===== src/rtl/arctic_seq.sv =====
// Arctic Circle domino-shuffling sequencer: runs the shuffle iterations, waits for
// the node mesh to settle, strobes the grid registers and supplies LFSR tie-break bits.
module arctic_seq #(
    parameter int                ORDER_W    = 5,
    parameter int                MAX_ORDER  = 16,
    parameter int                NODES      = 8,
    parameter int                LFSR_W     = 16,
    parameter logic [LFSR_W-1:0] SEED       = 16'hACE1,
    parameter int                SETTLE_CYC = 2,
    parameter logic [LFSR_W-1:0] POLY       = 16'hB400
) (
    input  logic               clk,
    input  logic               rst_n,
    input  logic               start,
    input  logic               abort,
    input  logic [ORDER_W-1:0] order,
    input  logic               seed_load,
    input  logic [LFSR_W-1:0]  seed,
    output logic               busy,
    output logic               done,
    output logic               grid_clr,
    output logic               grid_en,
    output logic [NODES-1:0]   rnd,
    output logic [ORDER_W-1:0] iter
);

    localparam int CNT_W = (SETTLE_CYC > 1) ? $clog2(SETTLE_CYC) : 1;
    localparam logic [CNT_W-1:0]   CNT_INIT    = (SETTLE_CYC > 0) ? CNT_W'(SETTLE_CYC - 1) : '0;
    localparam logic [ORDER_W-1:0] MAX_ORDER_V = ORDER_W'(MAX_ORDER);
    localparam logic [ORDER_W-1:0] ONE_V       = ORDER_W'(1);

    typedef enum logic [2:0] {
        S_IDLE,
        S_CLEAR,
        S_RAND,
        S_SETTLE,
        S_STEP,
        S_DONE
    } state_t;

    state_t             state_q, state_d;
    logic [LFSR_W-1:0]  lfsr_q, lfsr_d;
    logic [ORDER_W-1:0] iter_q, iter_d;
    logic [ORDER_W-1:0] order_q, order_d;
    logic [CNT_W-1:0]   cnt_q, cnt_d;
    logic [LFSR_W-1:0]  lfsr_next;
    logic [ORDER_W-1:0] iter_inc;

    // Galois form, shifting right; a nonzero state can never reach zero.
    assign lfsr_next = {1'b0, lfsr_q[LFSR_W-1:1]} ^ (lfsr_q[0] ? POLY : '0);
    assign iter_inc  = iter_q + ONE_V;

    always_ff @(posedge clk or negedge rst_n) begin
        if (!rst_n) begin
            state_q <= S_IDLE;
            lfsr_q  <= SEED;
            iter_q  <= '0;
            order_q <= '0;
            cnt_q   <= '0;
        end else begin
            state_q <= state_d;
            lfsr_q  <= lfsr_d;
            iter_q  <= iter_d;
            order_q <= order_d;
            cnt_q   <= cnt_d;
        end
    end

    always_comb begin
        state_d = state_q;
        lfsr_d  = lfsr_q;
        iter_d  = iter_q;
        order_d = order_q;
        cnt_d   = cnt_q;
        case (state_q)
            S_IDLE: begin
                if (seed_load) begin
                    lfsr_d = (seed == '0) ? SEED : seed;
                end else if (start) begin
                    order_d = (order > MAX_ORDER_V) ? MAX_ORDER_V : order;
                    iter_d  = '0;
                    state_d = S_CLEAR;
                end
            end
            S_CLEAR: begin
                state_d = (order_q != '0) ? S_RAND : S_DONE;
            end
            S_RAND: begin
                // Advancing on exit keeps rnd constant through SETTLE and STEP.
                lfsr_d = lfsr_next;
                if (SETTLE_CYC == 0) begin
                    state_d = S_STEP;
                end else begin
                    cnt_d   = CNT_INIT;
                    state_d = S_SETTLE;
                end
            end
            S_SETTLE: begin
                if (cnt_q == '0) begin
                    state_d = S_STEP;
                end else begin
                    cnt_d = cnt_q - 1'b1;
                end
            end
            S_STEP: begin
                iter_d  = iter_inc;
                state_d = (iter_inc == order_q) ? S_DONE : S_RAND;
            end
            S_DONE: begin
                state_d = S_IDLE;
            end
            default: begin
                state_d = S_IDLE;
            end
        endcase

        // Abort overrides every transition and freezes the datapath.
        if (abort && (state_q != S_IDLE)) begin
            state_d = S_IDLE;
            lfsr_d  = lfsr_q;
            iter_d  = iter_q;
            order_d = order_q;
            cnt_d   = cnt_q;
        end
    end

    assign busy     = (state_q != S_IDLE);
    assign grid_clr = (state_q == S_CLEAR);
    assign grid_en  = (state_q == S_STEP);
    assign done     = (state_q == S_DONE);
    assign rnd      = lfsr_q[LFSR_W-1 -: NODES];
    assign iter     = iter_q;

endmodule


===== config.mk =====
export PLATFORM = ihp-sg13g2
export DESIGN_NAME = arctic_seq
export DESIGN_NICKNAME = d
export VERILOG_FILES = /design/src/rtl/arctic_seq.sv
export SDC_FILE = /design/constraint.sdc
export NUM_CORES = 1
export LEC_CHECK = 0
export ABC_AREA = 1
export BUFFER_PORTS_ARGS = -buffer_cell sg13g2_buf_2
export CAP_MARGIN = 25
export CORE_UTILIZATION = 30
export DETAILED_ROUTE_END_ITERATION = 10
export MAX_ROUTING_LAYER = Metal4
export SLEW_MARGIN = 20
export SYNTH_ARGS = -nofsm -noshare
export SYNTH_HDL_FRONTEND = slang
export SYNTH_SLANG_ARGS = --single-unit

===== constraint.sdc =====
create_clock -name clk -period 3 [get_ports clk]
set_input_delay 0.15 -clock clk [delete_from_list [all_inputs] [get_ports clk]]
set_output_delay 0.15 -clock clk [all_outputs]
set_load 0.02 [all_outputs]

After elaboration in Yosys (flattened, before gate mapping)
Index checks and enable logic that the tools add are counted.
- register bits: 30
- bits of input ports: 26
- output and inout bits: 17
- logic and storage cells: 53
- add/subtract/negate cells: 2
- order comparisons: 1
- eq/ne operators: 12
- multiplexer cells: 17
- bitwise logic cells: 3
- reduce and logical (&&, ||, !) cells: 13
- operators with widths (operator ; count):
    two-way mux 16 bit ; 3
    one-hot mux 16 bit (2 select lines) ; 1
    two-way mux 3 bit ; 6
    zero test 16 bit ; 1
    bitwise XOR 15 x 16 -> 16 bit ; 1
    two-way mux 5 bit ; 3
    one-hot mux 3 bit (5 select lines) ; 1
    one-hot mux 5 bit (2 select lines) ; 1
    inequality test 3 bit, second input constant ; 3
    AND reduction 4 bit ; 2
    equality test 3 x 2 -> 1 bit, second input constant ; 2
    equality test 3 bit, second input constant ; 2
    inequality test 2 bit, second input constant ; 3
    AND reduction 3 bit ; 2
    nonzero test 2 bit ; 3
    adder 5 x 1 -> 5 bit, second input constant ; 1
    equality test 5 bit ; 1
    > comparator 5 bit, second input constant ; 1
    nonzero test 5 bit ; 1
    equality test 3 x 1 -> 1 bit, second input constant ; 1
    zero test 3 bit ; 1
    nonzero test 3 bit ; 1
    inverter 1 bit ; 2
    one-hot mux 1 bit (2 select lines) ; 1
    other kinds (4) ; 4

Longest topological paths before layout
Gate-level depths: netlist of the first run.
- word-level depth: 5
- mapped depth: 12
- gate-level depth less buffers: 12

Least setup slack after synthesis of the first run
OpenSTA, ideal clock, no wires.
- path type: register to register
- start point: register iter_q[0] (netlist: iter[0])
- end point: register state_q[0]
- library setup time: 0.121 ns
- arrival time: 0.916 ns
- required time: 2.879 ns
- slack: 1.963 ns
- stages on the path, launching flop included: 11
- buffers on the path: 0
- clock period less this slack: 1.037 ns
- cell sequence: dfrbpq_1 nand3_1 nand2b_2 nand2_2 nand2_2 nand2_2 nor2_2 nand3_1 nand2_1 nand2_1 nand2_1
- longest elaborated chain between the ends: 5
- ends and longest elaborated chain (item ; line ; text):
    start: declaration ; 43 ; logic [ORDER_W-1:0] iter_q, iter_d;
    start signal: assignment ; 63 ; iter_q <= iter_d;
    adder 5 x 1 -> 5 bit ; 51 ; assign iter_inc = iter_q + ONE_V;
    equality test 5 bit ; 107 ; state_d = (iter_inc == order_q) ? S_DONE : S_RAND;
    two-way mux 3 bit ; 107 ;
    one-hot mux 3 bit (5 select lines) ; 75 ; case (state_q)
    two-way mux 3 bit ; 118 ; if (abort && (state_q != S_IDLE)) begin
    end signal: assignment ; 61 ; state_q <= state_d;
    end: declaration ; 41 ; state_t state_q, state_d;
Every way passes these cells.
A chain may end at the register's enable or synchronous reset.

Worst setup path in the final report of the first run
- start point: register state_q[1]
- end point: register lfsr_q[5]
- longest elaborated chain between the ends: 4
- elaborated cells on any way between the ends: 9
- those cells by class: 2 x eq/ne; 1 x mux; 1 x bitwise; 5 x reduce/logical
- ends and longest elaborated chain (item ; line ; text):
    branches (longest 4 deep; another with equality test 3 x 2 -> 1 bit) ; - ;
    end signal: assignment ; 62 ; lfsr_q <= lfsr_d;
    end: declaration ; 42 ; logic [LFSR_W-1:0] lfsr_q, lfsr_d;
Several ways; the timed one is not identified.

==> flow_summary.json, run 1 <==
{
  "syn-num-nets": 259,
  "die-area_sq_um": 19200,
  "cts.hold.buffers_added": 0,
  "cpMostUsedCell": "buf_1",
  "syn_area_sq_um": 3210,
  "arrival_ns": 1.41,
  "port_buffers": 42,
  "timing.hold.ws_ns": 0.0950,
  "cp_num_buf_inv": 4,
  "p_per_area_nw_per_um2": 432,
  "place.detailed.hpwl_microns": 5160,
  "grt_overflow_total": 0,
  "clk_path_buf_depth": 2,
  "grt_pass1_vias": 1586,
  "critPathKind": "reg -> reg",
  "grt_max_degree": 9,
  "postCtsSetupBuffers": 0,
  "synth_compound_area_frac": 0.153,
  "n_antenna_cell": 0,
  "post_dp_cell_area_sq_um": 3580,
  "gp_congestion": 0.608,
  "yosysSeqAreaShare": 0.458,
  "drc": 0,
  "via_per_inst": 5.38,
  "min_delay_path_depth": 3,
  "clk_pin_slew_ns": 0.04,
  "die_w_microns": 138,
  "max_stage_delay_ns": 0.24,
  "grt_antenna_before_repair": 0,
  "drt_wl_total_microns": 6260,
  "synth_comb_area_leader": "simple AND/OR/NAND/NOR gates",
  "worstPathCellList": "buf_1 > inv_4 > nor3_2 > nand2_1 > nand2_2 > buf_1 > buf_1 > o21ai_1 > o21ai_1",
  "synth.area.mux_share": 0,
  "tns_ns": 0,
  "clkSinkCount": 30,
  "drive_above_1_share": 0.274,
  "min_period_ns": 1.31,
  "core_area_sq_um": 10100,
  "worstHoldStart": "order[0]",
  "avgSynthCellArea_sq_um": 13.8,
  "synthSimpleGateAreaFrac": 0.270,
  "die_h_microns": 138,
  "dpl_worst_slack_ns": 1.71,
  "yosysUniqueCellTypes": 24,
  "min_period_over_period": 0.437,
  "worst-path-max-fanout": 8,
  "cp-end-kind": "flop",
  "critical_path_required_ns": 3.09,
  "cp_top_family": "buffers and inverters",
  "synthCells": 233,
  "rsz0062_at_grt": "false",
  "start_util": 0.318,
  "detail-route-antenna-nets": 0,
  "cts_tree": "built",
  "r2r_setup_slack_ns": 1.69,
  "grt_pass1_wl_microns": 10100,
  "ir_drop_mv": 4.54,
  "firstDrtPassIters": 4,
  "synth_seq_cells": 30,
  "vias": 1548,
  "maxSlewHeadroom": 0.878,
  "p_leak_nw": 407,
  "tap_cells": 0,
  "status": "finished, final reports clean",
  "worstSetupStartpointType": "flop",
  "setup_viol": 0,
  "reg2reg_to": "lfsr_q[5]$_DFFE_PN1P_",
  "cts_buffers": 9,
  "hp-class": "in -> reg",
  "holdPathEnd": "order_q[0]$_DFFE_PN0P_",
  "cts_root_buf": "buf_4",
  "drv_cap": 0,
  "ioPinCount": 43,
  "slowest_stage": "dfrbpq_1",
  "finalMaxSlewViolations": 0,
  "tightest_slew_ns": 0.306,
  "drv_fanout": 0,
  "post_cts_resized": 0,
  "reg2reg_depth": 9,
  "nets": 314,
  "fin_ws_ns": 1.69,
  "syn_to_final_growth_pct": 16.1,
  "timing.fmax_mhz": 762,
  "worst_clock_skew_ns": 0.00580,
  "synth-xor-area-share": 0.0271,
  "grt.total_usage": 0.0654,
  "insertion_delay_ns": 0.22,
  "worstReg2RegStart": "state_q[1]$_DFFE_PN0P_",
  "drt-initial-drc-count": 86,
  "finalInstanceArea_sq_um": 3720,
  "hold_viol_final": 0,
  "ys_warn_count": 1,
  "avgRoutedWirePerCell_microns": 21.7,
  "h-tree-depth": 3,
  "rows": 26
}
## per-layer routing
metal   wire length [microns]  up-vias  global-route usage
Metal2                   3780      660               0.127
Metal4                     49        0                   0
Metal1                      -      872                   -
Metal5                      0        -                   -
Metal3                   2430       16              0.0681
## cells in the mapped netlist
cell,number,share of area
nand2_1,34,0.077
dfrbpq_1,30,0.46
inv_1,30,0.051
o21ai_1,27,0.076
a21oi_1,23,0.065
nor2_1,20,0.045
nand2_2,12,0.041
nand3_1,12,0.034
buf_1,7,0.016
nor2_2,6,0.020
nor3_1,5,0.014
inv_2,4,0.0090
nand2b_1,4,0.011
xnor2_1,3,0.014
xor2_1,3,0.014
a22oi_1,2,0.0068
buf_2,2,0.0057
nor2b_1,2,0.0057
nor3_2,2,0.010
a21oi_2,1,0.0045
buf_8,1,0.0074
inv_4,1,0.0034
nand2b_2,1,0.0045
nor4_2,1,0.0068
## through the flow
stage	total power [mW]	util	cells
2_1_floorplan	1.25	-	233
3_3_place_gp	1.40	0.355	277
3_5_place_dp	1.41	0.355	277
4_1_cts	1.62	0.369	288
5_1_grt	1.72	0.369	288
6_report	1.61	0.369	288
## tightest hold or removal path: cells and delay by family
family | cells | cell delay, ns
compound gates | 1 | 0.04
simple gates | 1 | 0.03
buf+inv | 1 | 0.06
## worst max path at each step
stage,startpoint,end,slack (ns),depth (start not counted)
3_5_place_dp,state_q[1]$_DFFE_PN0P_,lfsr_q[5]$_DFFE_PN1P_,1.71,9
6_report,state_q[1]$_DFFE_PN0P_,lfsr_q[5]$_DFFE_PN1P_,1.69,9
5_1_grt,state_q[1]$_DFFE_PN0P_,lfsr_q[5]$_DFFE_PN1P_,1.56,9
2_1_floorplan,iter[0]$_DFFE_PN0P_,state_q[0]$_DFFE_PN0P_,1.96,10
3_3_place_gp,state_q[1]$_DFFE_PN0P_,lfsr_q[5]$_DFFE_PN1P_,1.74,9
4_1_cts,state_q[1]$_DFFE_PN0P_,lfsr_q[5]$_DFFE_PN1P_,1.70,9
## where the power goes
part	internal (mW)	switching, mW	total [mW]
clock network	0.111	0.0936	0.205
logic	0.213	0.345	0.557
registers	0.768	0.0775	0.845
total	1.09	0.516	1.61
## cells by family (layout without fill, tap and decap cells)
kind of cell | count (synthesis) | count (layout)
buf+inv | 45 | 100
compound gates | 53 | 53
flops | 30 | 30
simple gates | 99 | 99
xor+xnor | 6 | 6
## flip-flops by register name, summed over array words and instances (netlist names)
| register | cells |
|---|---|
| state_q | 3 |
| cnt_q | 1 |
| iter | 5 |
| lfsr_q | 16 |
| order_q | 5 |
## layout make-up
cell class / count / area, sq um
clock buffers: 9 / 131
clock inverters: 2 / 10.9
fillers: 688 / 6370
inverters: 35 / 203
multi-input cells: 158 / 1440
flip-flops and latches: 30 / 1470
repair buffers: 54 / 468
## placed cells by master (no fill, tap or decap)
master    instances
o21ai_1          27
nor2b_1           2
nor3_2            2
buf_1            12
nand2b_2          1
a22oi_1           2
a21oi_1          23
nor2_2            6
nor4_2            1
nand3_1          12
buf_4             9
nand2_2          12
inv_2             4
nor2_1           20
xor2_1            3
dfrbpq_1         30
nand2b_1          4
xnor2_1           3
nand2_1          34
nor3_1            5
a21oi_2           1
buf_2            42
inv_1            32
inv_4             1
Note: power is estimated with default switching activity, not from simulation.
==> run 2: changes to the inputs <==
==> constraint.sdc (replaced) <==
create_clock -name clk -period 1.35 [get_ports clk]
set_input_delay 0.0675 -clock clk [delete_from_list [all_inputs] [get_ports clk]]
set_output_delay 0.0675 -clock clk [all_outputs]
set_load 0.02 [all_outputs]
==> flow_summary.json, run 2 (synthesized netlist as in run 1, its figures left out) <==
{
  "status": "finished, final reports clean",
  "min_period_ns": 1.17,
  "insertion_delay_ns": 0.22,
  "maxSlewHeadroom": 0.876,
  "tns_ns": 0,
  "topRoutingLayerUsed": "Metal4",
  "critPathKind": "reg -> reg",
  "nFillCells": 677,
  "drv_cap": 0,
  "die_w_microns": 138,
  "hp-class": "in -> reg",
  "grt_max_degree": 9,
  "p_leak_nw": 410,
  "final_cell_mix": "43 x buf_2, 34 x nand2_1, 32 x inv_1",
  "firstDrtPassIters": 4,
  "dpl_worst_slack_ns": 0.208,
  "slowest_stage": "dfrbpq_1",
  "multi_input_area_sq_um": 1440,
  "cts.hold.buffers_added": 0,
  "grt_pass1_wl_microns": 9940,
  "grt.total_usage": 0.0648,
  "cp_num_buf_inv": 3,
  "tap_cells": 0,
  "n_antenna_cell": 0,
  "detail-route-antenna-nets": 0,
  "max_stage_delay_ns": 0.23,
  "p_per_area_nw_per_um2": 964,
  "port_buffers": 42,
  "final_cells": 288,
  "cts_buffers": 9,
  "post_cts_resized": 0,
  "dp_cells": 277,
  "worstSetupStartpointType": "flop",
  "drt-initial-drc-count": 58,
  "rows": 26,
  "worst-path-max-fanout": 7,
  "cts_root_buf": "buf_4",
  "min_period_over_period": 0.865,
  "clkSinkCount": 30,
  "hold_viol_final": 0,
  "tightest_slew_ns": 0.310,
  "finalMaxSlewViolations": 0,
  "largest_register_ff_count": 16,
  "worst_clock_skew_ns": 0.00437,
  "start_util": 0.318,
  "cp_top_family": "simple AND/OR/NAND/NOR gates",
  "wl_metal4_microns": 23,
  "fin_ws_ns": 0.182,
  "drc": 0,
  "cp-end-kind": "flop",
  "rsz0062_at_grt": "false",
  "postCtsSetupBuffers": 0,
  "vias": 1576,
  "nets": 314,
  "h-tree-depth": 3,
  "grt_antenna_before_repair": 0,
  "cts_tree": "built",
  "ioPinCount": 43,
  "drt_wl_total_microns": 6310,
  "die_h_microns": 138,
  "setup_viol": 0,
  "avgRoutedWirePerCell_microns": 21.9,
  "routed-wl-metal3_microns": 2550,
  "seq_area_sq_um": 1470,
  "die-area_sq_um": 19200,
  "drv_fanout": 0,
  "grt_pass1_vias": 1683,
  "place.detailed.hpwl_microns": 5140,
  "arrival_ns": 1.26,
  "via_per_inst": 5.47,
  "timing.fmax_mhz": 856,
  "worstPathCellList": "nor2_2 > nand2_2 > inv_2 > nand2_1 > nand2_2 > buf_1 > buf_2 > nor2_1 > a21oi_1",
  "final_common_cell": "buf_2",
  "critical_path_required_ns": 1.44,
  "clk_path_buf_depth": 2,
  "largest-register": "lfsr_q",
  "cpMostUsedCell": "nand2_2",
  "ir_drop_mv": 5.46,
  "finalPower_mw": 3.59,
  "gp_congestion": 0.609,
  "core_area_sq_um": 10100,
  "grt_overflow_total": 0,
  "wl_metal2_microns": 3740,
  "clk_pin_slew_ns": 0.04,
  "syn_to_final_growth_pct": 16.2,
  "drive_above_1_share": 0.278
}
==> run 2: worst paths after layout <==
| kind | endpoint | start | slack (ns) | cells after the start |
|---|---|---|---|---|
| setup / recovery | lfsr_q[9]$_DFFE_PN0P_ | state_q[2]$_DFFE_PN0P_ | 0.18 | 9 |
| hold / removal | order_q[2]$_DFFE_PN0P_ | order[2] | 0.02 | 3 |
| setup reg to reg | lfsr_q[9]$_DFFE_PN0P_ | state_q[2]$_DFFE_PN0P_ | 0.18 | 9 |
| hold reg to reg | cnt_q$_DFFE_PN0P_ | cnt_q$_DFFE_PN0P_ | 0.31 | 2 |
| max in group asynchronous | lfsr_q[10]$_DFFE_PN1P_ | rst_n | 0.86 | 3 |
| min in group asynchronous | cnt_q$_DFFE_PN0P_ | rst_n | 0.08 | 1 |
==> run 2: metal layers <==
layer   global-route usage  up-vias
Metal1                   -      877
Metal2               0.123      693
Metal3              0.0697        6
Metal4            0.000242        0
Metal5                   -        -
==> run 2: stage by stage <==
stage	instance area, sq um	util	hold slack, ns
2_1_floorplan	3210	-	0.165
3_3_place_gp	3590	0.355	0.235
3_5_place_dp	3590	0.355	0.241
4_1_cts	3730	0.369	0.00876
5_1_grt	3730	0.369	0.00101
6_report	3730	0.369	0.0188
==> run 2: power by group <==
group	switching (mW)	total, mW	internal [mW]
logic	0.777	1.25	0.476
clock network	0.215	0.463	0.248
registers	0.170	1.88	1.71
==> run 2: tightest hold or removal path, stage by stage <==
cell     delay [ns]
buf_2          0.06
nand2_1        0.04
o21ai_1        0.04
==> run 2: final cells by class <==
type                            instances  area share
Sequential cell                        30       0.394
Multi-Input combinational cell        158       0.387
Timing Repair Buffer                   54       0.126
Inverter                               35      0.0545
Clock buffer                            9      0.0351
Clock inverter                          2     0.00292
